File: src/rtl/amp_pkg.sv
// amp_pkg: shared constants, gain table and FSM encoding for the amplitude scaler
package amp_pkg;
  localparam int AMP_MAX = 9;
  localparam int MIDSCALE = 128;
  // GAIN[k-1] = round(k*256/9); index 8 (code 9) is unity gain
  localparam logic [8:0] GAIN [AMP_MAX] = '{
    9'd28, 9'd57, 9'd85, 9'd114, 9'd142, 9'd171, 9'd199, 9'd228, 9'd256
  };
  typedef enum logic {ST_STABLE, ST_PENDING} state_t;
endpackage

File: src/rtl/amp_gain_lut.sv
// amp_gain_lut: clamps amplitude codes into 1..AMP_MAX and maps a code to its gain
module amp_gain_lut
  import amp_pkg::*;
#(
  parameter int AMP_W = 5
) (
  input  logic [AMP_W-1:0] amplitude,
  input  logic [AMP_W-1:0] code,
  output logic [AMP_W-1:0] req,
  output logic [8:0]       gain
);
  function automatic logic [AMP_W-1:0] clamp(input logic [AMP_W-1:0] c);
    return c == '0 ? AMP_W'(1) : c > AMP_W'(AMP_MAX) ? AMP_W'(AMP_MAX) : c;
  endfunction
  logic [3:0] idx;
  always_comb begin
    req = clamp(amplitude);
    idx = 4'(clamp(code) - AMP_W'(1));
    gain = GAIN[idx];
  end
endmodule

File: src/rtl/amplitude_scaler.sv
// amplitude_scaler: scales offset-binary DDS samples about midscale, switching gain only at period boundaries
module amplitude_scaler
  import amp_pkg::*;
#(
  parameter int          DATA_W  = 8,
  parameter int          AMP_W   = 5,
  parameter logic [15:0] TIMEOUT = 16'd50000
) (
  input  logic              clk,
  input  logic              rst,
  input  logic [AMP_W-1:0]  amplitude,
  input  logic              wave_valid,
  input  logic [DATA_W-1:0] wave_in,
  input  logic              wave_last,
  output logic              dac_valid,
  output logic [DATA_W-1:0] dac_out,
  output logic [AMP_W-1:0]  amp_active
);
  localparam int P_W = DATA_W + 10;
  localparam logic [DATA_W:0] MID = (DATA_W+1)'(MIDSCALE);
  localparam logic signed [P_W-1:0] QMID = P_W'(MIDSCALE);
  localparam logic signed [P_W-1:0] QMAX = P_W'((1 << DATA_W) - 1);
  state_t state, state_n;
  logic [AMP_W-1:0] amp_pend, pend_n, active_n, req;
  logic [15:0] cnt, cnt_n;
  logic [8:0] gain;
  logic boundary;
  amp_gain_lut #(.AMP_W(AMP_W)) lut (
    .amplitude(amplitude),
    .code(amp_active),
    .req(req),
    .gain(gain)
  );
  assign boundary = wave_valid && wave_last;
  always_ff @(posedge clk) begin
    if (rst) begin
      state <= ST_STABLE;
      amp_active <= AMP_W'(1);
      amp_pend <= AMP_W'(1);
      cnt <= '0;
    end else begin
      state <= state_n;
      amp_active <= active_n;
      amp_pend <= pend_n;
      cnt <= cnt_n;
    end
  end
  // A newer request always overrides the pending one; the boundary sample itself keeps the old gain
  always_comb begin
    state_n = state;
    active_n = amp_active;
    pend_n = amp_pend;
    cnt_n = cnt;
    if (state == ST_STABLE) begin
      if (req != amp_active) begin
        pend_n = req;
        cnt_n = '0;
        state_n = ST_PENDING;
      end
    end else if (boundary) begin
      active_n = amp_pend;
      if (req == amp_pend) state_n = ST_STABLE;
      else begin
        pend_n = req;
        cnt_n = '0;
      end
    end else if (req != amp_pend) begin
      pend_n = req;
      cnt_n = '0;
    end else if (cnt == TIMEOUT - 16'd1) begin
      active_n = amp_pend;
      state_n = ST_STABLE;
    end else cnt_n = cnt + 16'd1;
  end
  logic v1, v2;
  logic signed [DATA_W:0] s1;
  logic [8:0] g1;
  logic signed [P_W-1:0] p2, q;
  logic [DATA_W-1:0] r;
  always_comb begin
    q = (p2 >>> 8) + QMID;
    r = q < 0 ? '0 : q > QMAX ? '1 : q[DATA_W-1:0];
  end
  always_ff @(posedge clk) begin
    if (rst) begin
      v1 <= 1'b0;
      v2 <= 1'b0;
      s1 <= '0;
      g1 <= '0;
      p2 <= '0;
      dac_valid <= 1'b0;
      dac_out <= MID[DATA_W-1:0];
    end else begin
      v1 <= wave_valid;
      v2 <= v1;
      dac_valid <= v2;
      if (wave_valid) begin
        s1 <= $signed({1'b0, wave_in} - MID);
        g1 <= gain;
      end
      if (v1) p2 <= P_W'(s1) * $signed({{(P_W-9){1'b0}}, g1});
      if (v2) dac_out <= r;
    end
  end
endmodule

File: config.mk
export PLATFORM = ihp-sg13g2
export DESIGN_NAME = amplitude_scaler
export DESIGN_NICKNAME = d
export VERILOG_FILES = /design/src/rtl/amp_pkg.sv /design/src/rtl/amp_gain_lut.sv /design/src/rtl/amplitude_scaler.sv
export SDC_FILE = /design/constraint.sdc
export NUM_CORES = 1
export LEC_CHECK = 0
export BUFFER_PORTS_ARGS = -buffer_cell sg13g2_buf_2
export CAP_MARGIN = 0
export CORE_MARGIN = 25
export CORE_UTILIZATION = 55
export DETAILED_ROUTE_END_ITERATION = 6
export GPL_TIMING_DRIVEN = 0
export PLACE_DENSITY = 0.76
export SLEW_MARGIN = 5
export SYNTH_ARGS = -nofsm -noshare
export SYNTH_HDL_FRONTEND = slang
export SYNTH_HIERARCHICAL = 1
export SYNTH_SLANG_ARGS = --single-unit
File: constraint.sdc
create_clock -name clk -period 2.64 [get_ports clk]
set_input_delay 0.528 -clock clk [delete_from_list [all_inputs] [get_ports clk]]
set_output_delay 0.528 -clock clk [all_outputs]
set_load 0.05 [all_outputs]
==> results.yml, run 1 <==
outcome:
  status: "complete, but fails checks"
  violations: "max-fanout violations, negative setup slack"
power_and_ir_drop:
  vdd_drop_max_mv: 5.742
  power_density_nw_per_um2: 198.7
  power.leakage_nw: 454.5
die:
  start_util: 0.5654
  n_tap_cell: 0
  rows: 38
  core-area_um2: 20960
  die_h_um: 196.8
  ios: 31
  die_area_um2: 38720
  die_x_um: 196.8
sta:
  setup_slack_ns: -0.1424
  final-hold-violation-count: 0
  holdWs_ns: 0.3219
  fmax_mhz: 359.4
  final-max-slew-violation-count: 0
  worst_slew_pin_slew_ns: 0.3666
  rsz0062_at_grt: "yes"
  setup_violations: 6
  relSlewSlack: 0.8538
  fin_worst_skew_ns: 0.01221
  drv_fanout: 1
  fin_crit_ns: 2.782
  finalCritPeriodShare: 1.054
clocking:
  numClockSinks: 64
  clock_latency_ns: 0.30
  path_clk_slew_ns: 0.03
  postCtsHoldBufs: 0
  cts_root_buf: "buf_8"
  clk_path_buf_depth: 2
  cts_buffers: 17
  htreeDepth: 4
  cts_tree: "done"
yosys:
  synth_seq_cells: 64
  synth_top_flop_cell: "dfrbpq_1"
  synth_area_leaders: "dfrbpq_1 (26%), xnor2_1 (8.9%), nand2_1 (8.6%)"
  avgSynthCellArea_um2: 12.49
  yosysWarnings: 4
  synth_cell_types: 36
  synth_cells: 949
  synth.top_cell.area_share: 0.2646
  syn-cell-area_um2: 11850
  ys_seq_area_frac: 0.2646
  post-synth-top-area-cell: "dfrbpq_1"
job:
  max_cap_violations: 0
global_route:
  grt-ovfl-total: 0
  grt_util_all_layers: 0.09783
  grt_pass1_wl_mm: 44.67
  grt_pass1_vias: 6993
  grt_max_degree: 17
  antenna_found_initial: 0
routing:
  via_per_inst: 6.148
  wl_metal2_mm: 14.35
  wl_per_cell_um: 23.39
  drc_errors: 0
  ant_nets: 0
  vias: 7537
  wl_metal3_mm: 11.68
  dr.pass1.iters: 4
  routed_wl_mm: 28.67
  wl_metal4_mm: 2.616
  initialDrtViolationCount: 608
worst_setup_path:
  endpoint_kind: "flop"
  ff2ff_setup_slack_ns: -0.14
  cp-start-kind: "flop"
  critPathMaxStageDelay_ns: 0.25
  crit_type: "reg -> reg"
  arrival_ns: 2.94
  path_cells: "buf_1 > nand4_1 > o21ai_1 > buf_2 > buf_1 > buf_1 > a21o_1 > o21ai_1 > or3_1 > and4_1 > xnor2_1 > buf_2 > nand2b_1 > a221oi_1 > nor3_2 > o21ai_1 > nand2_2 > mux2_1 > a221oi_1"
  timing.critical_path.slowest_stage_cell: "a221oi_1"
  worstPathRequired_ns: 2.80
  cp_max_fo: 4
finish:
  fin_area_um2: 15500
  syn_to_final_growth_pct: 30.78
  finalNetCount: 1245
  fin_util: 0.7394
  drive_above_1_share: 0.1468
  insertedDiodeCount: 0
place:
  placed_area_um2: 12990
  io_buffer_count: 28
  gp_congestion: 0.4920
  place_hpwl_mm: 19.67
  place_ws_ns: -0.7601
worst_hold_path:
  hold_path.class: "reg -> reg"
==> metal layers <==
metal   global-route usage  part of all wire
Metal2              0.2505              0.50
Metal3              0.1449              0.41
Metal5                   0            0.0010
Metal4            0.008655             0.091
==> flip-flops by register name, indices dropped and copies added, names as in the netlist <==
register / cells
dac_valid: 1
state: 1
amp_pend: 5
dac_out: 8
g1: 9
cnt: 16
p2: 9
s1: 8
v2: 1
amp_active: 5
v1: 1
==> Yosys cell counts, drive strengths merged (5+ instances only) <==
master,count
a21o,16
a21oi,59
a221oi,21
a22oi,19
and2,29
and3,8
and4,5
buf,72
dfrbpq,64
inv,23
mux2,9
nand2,143
nand2b,43
nand3,33
nand3b,7
nand4,15
nor2,81
nor2b,30
nor3,22
nor4,10
o21ai,84
or2,20
or3,6
xnor2,73
xor2,54
==> power breakdown <==
group          total, W  switching (W)  internal (W)
clock network   0.00127       0.000362      0.000906
logic          0.000450       0.000246      0.000203
registers       0.00136      0.0000170       0.00134
==> cell type report <==
type                    instances  area (um2)
plain buffers                  60       714.9
clock buffers                  17       749.3
fillers                       970        5463
inverters                      23       128.8
multi-input cells             788        8107
flip-flops and latches         64        3153
tie cells                      65       471.7
repair buffers                209        2172
==> metrics by stage <==
| step | setup TNS [ns] | power [W] | std cells |
|---|---|---|---|
| floorplan | 0 | 0.001617 | 1012 |
| global placement | -1.727 | 0.001684 | 1040 |
| detailed placement | -4.907 | 0.001711 | 1099 |
| CTS | -0.01394 | 0.003072 | 1204 |
| global route | -1.873 | 0.003186 | 1226 |
| finish | -0.5693 | 0.003080 | 1226 |
==> logic make-up after synthesis <==
logic type             after synthesis  share of synthesized area
flip-flops                          64                     0.2646
other                                2                   0.001225
AND/OR/NAND/NOR                    453                     0.3271
multiplexers                         9                    0.01378
buffers and inverters               95                    0.06707
XOR/XNOR                           127                     0.1556
AO/OA/AOI/OAI                      199                     0.1707
==> worst max-delay path: cells and delay by family, from the launching register on <==
| family | cells | cell delay [ns] |
|---|---|---|
| multiplexers | 1 | 0.14 |
| buffers and inverters | 5 | 0.53 |
| XOR/XNOR | 1 | 0.17 |
| flip-flops | 1 | 0.23 |
| AO/OA/AOI/OAI | 6 | 0.92 |
| AND/OR/NAND/NOR | 6 | 0.64 |
==> cells in the final DEF (no fill, tap or decap), types with 4 or more instances in the layout <==
master,Yosys,layout
buf_1,44,162
nand2_1,141,128
o21ai_1,84,84
nor2_1,80,76
xnor2_1,73,73
tiehi,1,64
buf_2,23,59
xor2_1,54,54
dfrbpq_1,64,54
a21oi_1,57,49
nand2b_1,43,43
nand3_1,33,33
buf_8,4,30
nor2b_1,30,28
and2_1,29,28
buf_16,1,23
inv_1,22,21
a221oi_1,21,21
or2_1,20,20
a22oi_1,19,19
a21o_1,16,16
nor3_1,21,15
nand2_2,2,15
nand4_1,15,15
buf_4,0,12
a21oi_2,2,10
dfrbpq_2,0,10
mux2_1,9,9
and3_1,8,8
nand3b_1,7,7
nor3_2,1,7
nor4_1,10,6
or3_1,6,6
nor2_2,1,5
and4_1,5,5
nor4_2,0,4
==> repair_timing <==
| item | CTS | global route |
|---|---|---|
| resized for setup | 159 | 18 |
| setup buffers | 98 | 27 |
| endpoints found under the setup margin | 9 | 9 |
| endpoints found under the hold margin | 0 | 0 |
| pin swaps | 77 | 48 |
==> path summary, 6_finish.rpt <==
kind,startpoint,cells after the start,to
worst min-delay path,dac_out[2],2,dac_out[2]
worst max register to register,g1[2],19,p2[15]
worst max-delay path,g1[2],19,p2[15]
worst min register to register,dac_out[2],2,dac_out[2]
Note: power is estimated with default switching activity, not from simulation.
==> inputs of run 2 (changes only) <==
--- a/config.mk
+++ b/config.mk
@@ -5,12 +5,14 @@
 export SDC_FILE = /design/constraint.sdc
 export NUM_CORES = 1
 export LEC_CHECK = 0
+export ABC_AREA = 1
 export BUFFER_PORTS_ARGS = -buffer_cell sg13g2_buf_2
 export CAP_MARGIN = 0
 export CORE_MARGIN = 25
 export CORE_UTILIZATION = 55
 export DETAILED_ROUTE_END_ITERATION = 6
 export GPL_TIMING_DRIVEN = 0
+export MAX_ROUTING_LAYER = Metal4
 export PLACE_DENSITY = 0.76
 export SLEW_MARGIN = 5
 export SYNTH_ARGS = -nofsm -noshare
==> results.yml, run 2 <==
routing:
  initialDrtViolationCount: 349
  routed_wl_mm: 21.23
  wl_per_cell_um: 18.40
  vias: 6228
  via_per_inst: 5.397
  ant_nets: 0
  dr.pass1.iters: 4
  drc_errors: 0
global_route:
  antenna_found_initial: 0
  grt_pass1_vias: 5932
  grt-ovfl-total: 0
  grt_util_all_layers: 0.1061
  grt_max_degree: 17
  grt_pass1_wl_mm: 33.75
power_and_ir_drop:
  vdd_drop_max_mv: 4.867
  power.leakage_nw: 466.3
  power_density_nw_per_um2: 239.9
  finalPower_w: 0.003317
sta:
  setup_violations: 0
  worst_slew_pin_slew_ns: 0.3126
  final-hold-violation-count: 0
  finalCritPeriodShare: 0.9892
  final-max-slew-violation-count: 0
  fin_worst_skew_ns: 0.01259
  fmax_mhz: 382.9
  holdWs_ns: 0.2942
  relSlewSlack: 0.8753
  fin_crit_ns: 2.612
  drv_fanout: 1
  rsz0062_at_grt: "yes"
clocking:
  cts_root_buf: "buf_8"
  postCtsHoldBufs: 0
  clk_path_buf_depth: 2
  cts_buffers: 17
  clock_latency_ns: 0.30
  htreeDepth: 4
  numClockSinks: 64
  cts_tree: "done"
  path_clk_slew_ns: 0.03
worst_setup_path:
  endpoint_kind: "flop"
  worstRegToRegCells: 24
  cp_max_fo: 5
  arrival_ns: 2.79
  worstPathRequired_ns: 2.82
  crit_type: "reg -> reg"
  r2r_end: "p2[15]"
  cp-start-kind: "flop"
  regToRegStartpoint: "s1[7]"
  ff2ff_setup_slack_ns: 0.03
worst_hold_path:
  hold_path.class: "reg -> reg"
  hp-start: "cnt[1]"
  min_path_cells: 2
  whs_endpoint: "cnt[1]"
finish:
  fin_area_um2: 13830
  largest_register_ffs: 16
  finalNetCount: 1173
  insertedDiodeCount: 0
  regMostFlops: "cnt"
  syn_to_final_growth_pct: 23.87
  drive_above_1_share: 0.1794
  final_cell_mix: "nand2_1 (154), inv_1 (130), buf_1 (86), nor2_1 (73), nand3_1 (73)"
  layout_commonest_cell: "nand2_1"
  fillers: 1007
  reg_top3: "cnt: 16 flops, g1: 9 flops, p2: 9 flops"
yosys:
  synth_seq_cells: 64
  synth_cell_types: 36
  ys_seq_area_frac: 0.2808
  yosysMostFrequentCell: "nand2_1"
  avgSynthCellArea_um2: 11.74
  synth_common_cells: "nand2_1 (188), inv_1 (132), nor2_1 (76)"
  syn-cell-area_um2: 11160
  synth_cells: 951
  post-synth-top-area-cell: "dfrbpq_1"
  synth_area_leaders: "dfrbpq_1 (28%), nand2_1 (12%), xnor2_1 (7.7%)"
  yosysWarnings: 4
  synth_top_flop_cell: "dfrbpq_1"
  synth.top_cell.area_share: 0.2808
die:
  ios: 31
  die_area_um2: 37040
  n_tap_cell: 0
  die_h_um: 192.5
  die_x_um: 192.5
  core-area_um2: 19800
  start_util: 0.5637
  rows: 37
outcome:
  violations: "max-fanout violations"
  status: "complete, but fails checks"
place:
  gp_congestion: 0.5726
  placed_area_um2: 12110
  io_buffer_count: 29
  place_hpwl_mm: 16.23
job:
  max_cap_violations: 0
==> run 2: worst max path at each step <==
stage	startpoint	to	slack, ns
4_1_cts	g1[5]	p2[16]	-0.01
3_3_place_gp	amplitude[3]	cnt[15]	-0.08
5_1_grt	g1[1]	p2[15]	-0.17
2_1_floorplan	amplitude[3]	cnt[15]	0.30
3_5_place_dp	g1[2]	p2[15]	-0.14
6_report	s1[7]	p2[15]	0.03
==> run 2: logic make-up after synthesis <==
kind of cell,share of synthesized area
xor gates and xnor gates,0.1092
DFF,0.2808
AOI/OAI and AO/OA,0.1365
and+or+nand+nor,0.3485
buffers and inverters,0.1237
other,0.001300
==> run 2: where the power goes <==
group	internal (W)	switching (W)
Sequential	0.00136	0.0000197
Clock	0.000905	0.000342
Combinational	0.000294	0.000393
==> run 2: layout make-up <==
class,count,area [um2],share of cell area
clock buffer,17,749.3,0.05419
multi-input combinational,710,6819,0.4930
timing repair buffer,123,1245,0.09000
inverter,142,827.4,0.05983
tie,65,471.7,0.03411
buffer,33,571.5,0.04133
sequential,64,3146,0.2275
==> run 2: layer usage <==
metal / global-route usage / wire length (um)
Metal2: 0.2069 / 11970
Metal3: 0.1102 / 8184
Metal4: 0.0001216 / 1074
Metal5: - / 0
==> run 2: critical path: stages (launching register included) <==
cell and delay [ns]:
dfrbpq_2 0.19, buf_16 0.08, buf_16 0.07, buf_16 0.07, nand2_2 0.03, inv_2 0.02
o21ai_1 0.13, xnor2_1 0.17, xnor2_1 0.15, xnor2_1 0.14, xnor2_1 0.13, xnor2_1 0.18
xnor2_1 0.17, xnor2_1 0.17, nand2_2 0.10, xnor2_1 0.13, inv_2 0.07, nor2_2 0.06
nand2_2 0.05, nand2_2 0.04, nand3_1 0.12, nand2_2 0.05, nand2_2 0.04, nor2b_2 0.09
nor2b_2 0.04
==> run 2: what timing repair did <==
| item | 4_1_cts | 5_1_grt |
|---|---|---|
| pin swaps | 13 | 65 |
| setup buffers | 17 | 48 |
| resized for setup | 15 | 86 |
| setup endpoints to repair | 5 | 7 |
==> run 2: metrics by stage <==
step / setup TNS (ns) / setup WS, ns / std cells / utilization
2_1_floorplan: 0 / 0.3021 / 1014 / -
3_3_place_gp: -0.08282 / -0.08282 / 1043 / 0.6001
3_5_place_dp: -0.3603 / -0.1441 / 1074 / 0.6115
4_1_cts: -0.01087 / -0.01087 / 1108 / 0.6575
5_1_grt: -0.5705 / -0.1725 / 1154 / 0.6983
6_report: 0 / 0.02848 / 1154 / 0.6983
==> inputs of run 3 (changes only) <==
--- a/config.mk
+++ b/config.mk
@@ -9,11 +9,11 @@
 export BUFFER_PORTS_ARGS = -buffer_cell sg13g2_buf_2
 export CAP_MARGIN = 0
 export CORE_MARGIN = 25
-export CORE_UTILIZATION = 55
+export CORE_UTILIZATION = 24
 export DETAILED_ROUTE_END_ITERATION = 6
+export GPL_ROUTABILITY_DRIVEN = 0
 export GPL_TIMING_DRIVEN = 0
 export MAX_ROUTING_LAYER = Metal4
-export PLACE_DENSITY = 0.76
 export SLEW_MARGIN = 5
 export SYNTH_ARGS = -nofsm -noshare
 export SYNTH_HDL_FRONTEND = slang
==> results.yml, run 3 (synthesized netlist as in run 2, its figures left out) <==
die:
  start_util: 0.2453
  rows: 56
  core-area_um2: 45520
  n_tap_cell: 0
  ios: 31
  die_h_um: 265.7
  die_x_um: 265.7
  die_area_um2: 70580
power_and_ir_drop:
  power_density_nw_per_um2: 241.9
  p_clk_frac: 0.380
  switchingPower_w: 0.0007468
  finalPower_w: 0.003297
  p_sw_frac: 0.2265
  internal-power_w: 0.002548
  comb_power_share: 0.201
  vdd_drop_max_mv: 4.027
  power.leakage_nw: 2049
  p_seq_frac: 0.419
worst_setup_path:
  cp-start-kind: "flop"
  path_delay_family: "simple AND/OR/NAND/NOR gates"
  timing.critical_path.slowest_stage_cell: "dfrbpq_1"
  worstPathRequired_ns: 2.81
  arrival_ns: 2.79
  path_buf_inv: 4
  crit_type: "reg -> reg"
  critPathMaxStageDelay_ns: 0.18
  endpoint_kind: "flop"
  cp_max_fo: 5
  cp_common_cell: "nand3_1"
global_route:
  grt_pass1_wl_mm: 34.89
  grt_pass1_vias: 5892
  grt-ovfl-total: 0
  grt_max_degree: 17
  antenna_found_initial: 0
  grt_util_all_layers: 0.05681
finish:
  insertedDiodeCount: 0
  largest_register_ffs: 16
  reg_top3: "cnt: 16 flops, g1: 9 flops, p2: 9 flops"
  fillers: 3176
  regArea_um2: 3141
  drive_above_1_share: 0.1607
  finalNetCount: 1170
  syn_to_final_growth_pct: 22.07
  layout_commonest_cell: "nand2_1"
  final_cell_mix: "nand2_1 (164), inv_1 (130), buf_1 (86), nor2_1 (74), nand3_1 (73)"
  multi_input_area_um2: 6751
  regMostFlops: "cnt"
  fin_area_um2: 13630
clocking:
  cts_root_buf: "buf_8"
  clk_path_buf_depth: 2
  cts_tree: "done"
  postCtsHoldBufs: 0
  numClockSinks: 64
  cts_buffers: 17
  path_clk_slew_ns: 0.03
  clock_latency_ns: 0.29
  htreeDepth: 4
sta:
  drv_fanout: 1
  finalCritPeriodShare: 0.9920
  relSlewSlack: 0.8882
  rsz0062_at_grt: "yes"
  setup_violations: 0
  worst_slew_pin_slew_ns: 0.2804
  final-hold-violation-count: 0
  final-max-slew-violation-count: 0
  fin_worst_skew_ns: 0.004670
  tns_ns: 0
  fin_crit_ns: 2.619
  fmax_mhz: 381.8
routing:
  initialDrtViolationCount: 266
  via_per_inst: 5.318
  routed_wl_mm: 21.82
  vias: 6121
  top_layer_used: "Metal4"
  wl_per_cell_um: 18.96
  dr.pass1.iters: 5
  wl_metal2_mm: 12.91
  wl_metal3_mm: 8.418
  ant_nets: 0
  wl_metal4_um: 495
  drc_errors: 0
place:
  placed_area_um2: 12110
  place_hpwl_mm: 17.47
  io_buffer_count: 29
worst_hold_path:
  hold_path.class: "reg -> reg"
job:
  max_cap_violations: 0
outcome:
  status: "complete, but fails checks"
  violations: "max-fanout violations"
[run 3: area by class of cell]
| cell class | instances | share of cell area |
|---|---|---|
| Inverter | 142 | 0.05965 |
| Multi-Input combinational cell | 710 | 0.4954 |
| Timing Repair Buffer | 121 | 0.08627 |
| Tie cell | 65 | 0.03462 |
| Sequential cell | 64 | 0.2305 |
| Clock buffer | 17 | 0.05499 |
| Buffer | 32 | 0.03861 |
[run 3: stage by stage]
stage                     hold WS, ns  setup slack [ns]    util  std cells
after floorplan                0.2646            0.3021       -       1014
after detailed placement       0.2864           -0.2362  0.2660       1074
after global routing           0.3110           -0.2191  0.2994       1151
after CTS                      0.2937         0.0001477  0.2870       1111
final                          0.2895           0.02114  0.2994       1151
after global placement         0.2774           -0.1575  0.2611       1043
[run 3: power by group through the flow]
stage | clock network [W] | logic [W] | registers, W
3_3_place_gp | 0 | 0.000549 | 0.00139
6_report | 0.00125 | 0.000662 | 0.00138
3_5_place_dp | 0 | 0.000578 | 0.00139
4_1_cts | 0.00127 | 0.000609 | 0.00138
5_1_grt | 0.00131 | 0.000737 | 0.00139
2_1_floorplan | 0 | 0.000445 | 0.00140
[run 3: what timing repair did]
| item | CTS | global route |
|---|---|---|
| setup buffers | 21 | 40 |
| pin swaps | 18 | 46 |
| endpoints found under the setup margin | 5 | 8 |
| gates cloned | 0 | 0 |
| resized for setup | 25 | 50 |
[run 3: routing by layer]
layer,vias to the layer above,track usage
Metal2,2641,0.1110
Metal1,3393,-
Metal5,-,-
Metal3,87,0.05889
Metal4,0,0
[run 3: tightest hold or removal path, cell delays in order, from the launching register on]
cell and delay, ns:
dfrbpq_1 0.18, a21oi_1 0.05, nor3_1 0.03
[run 3: worst paths after layout]
| kind | from | to | slack [ns] | cells after the start |
|---|---|---|---|---|
| min | cnt[1] | cnt[1] | 0.29 | 2 |
| max | s1[4] | p2[15] | 0.02 | 26 |
| max reg2reg | s1[4] | p2[15] | 0.02 | 26 |
| min reg2reg | cnt[1] | cnt[1] | 0.29 | 2 |
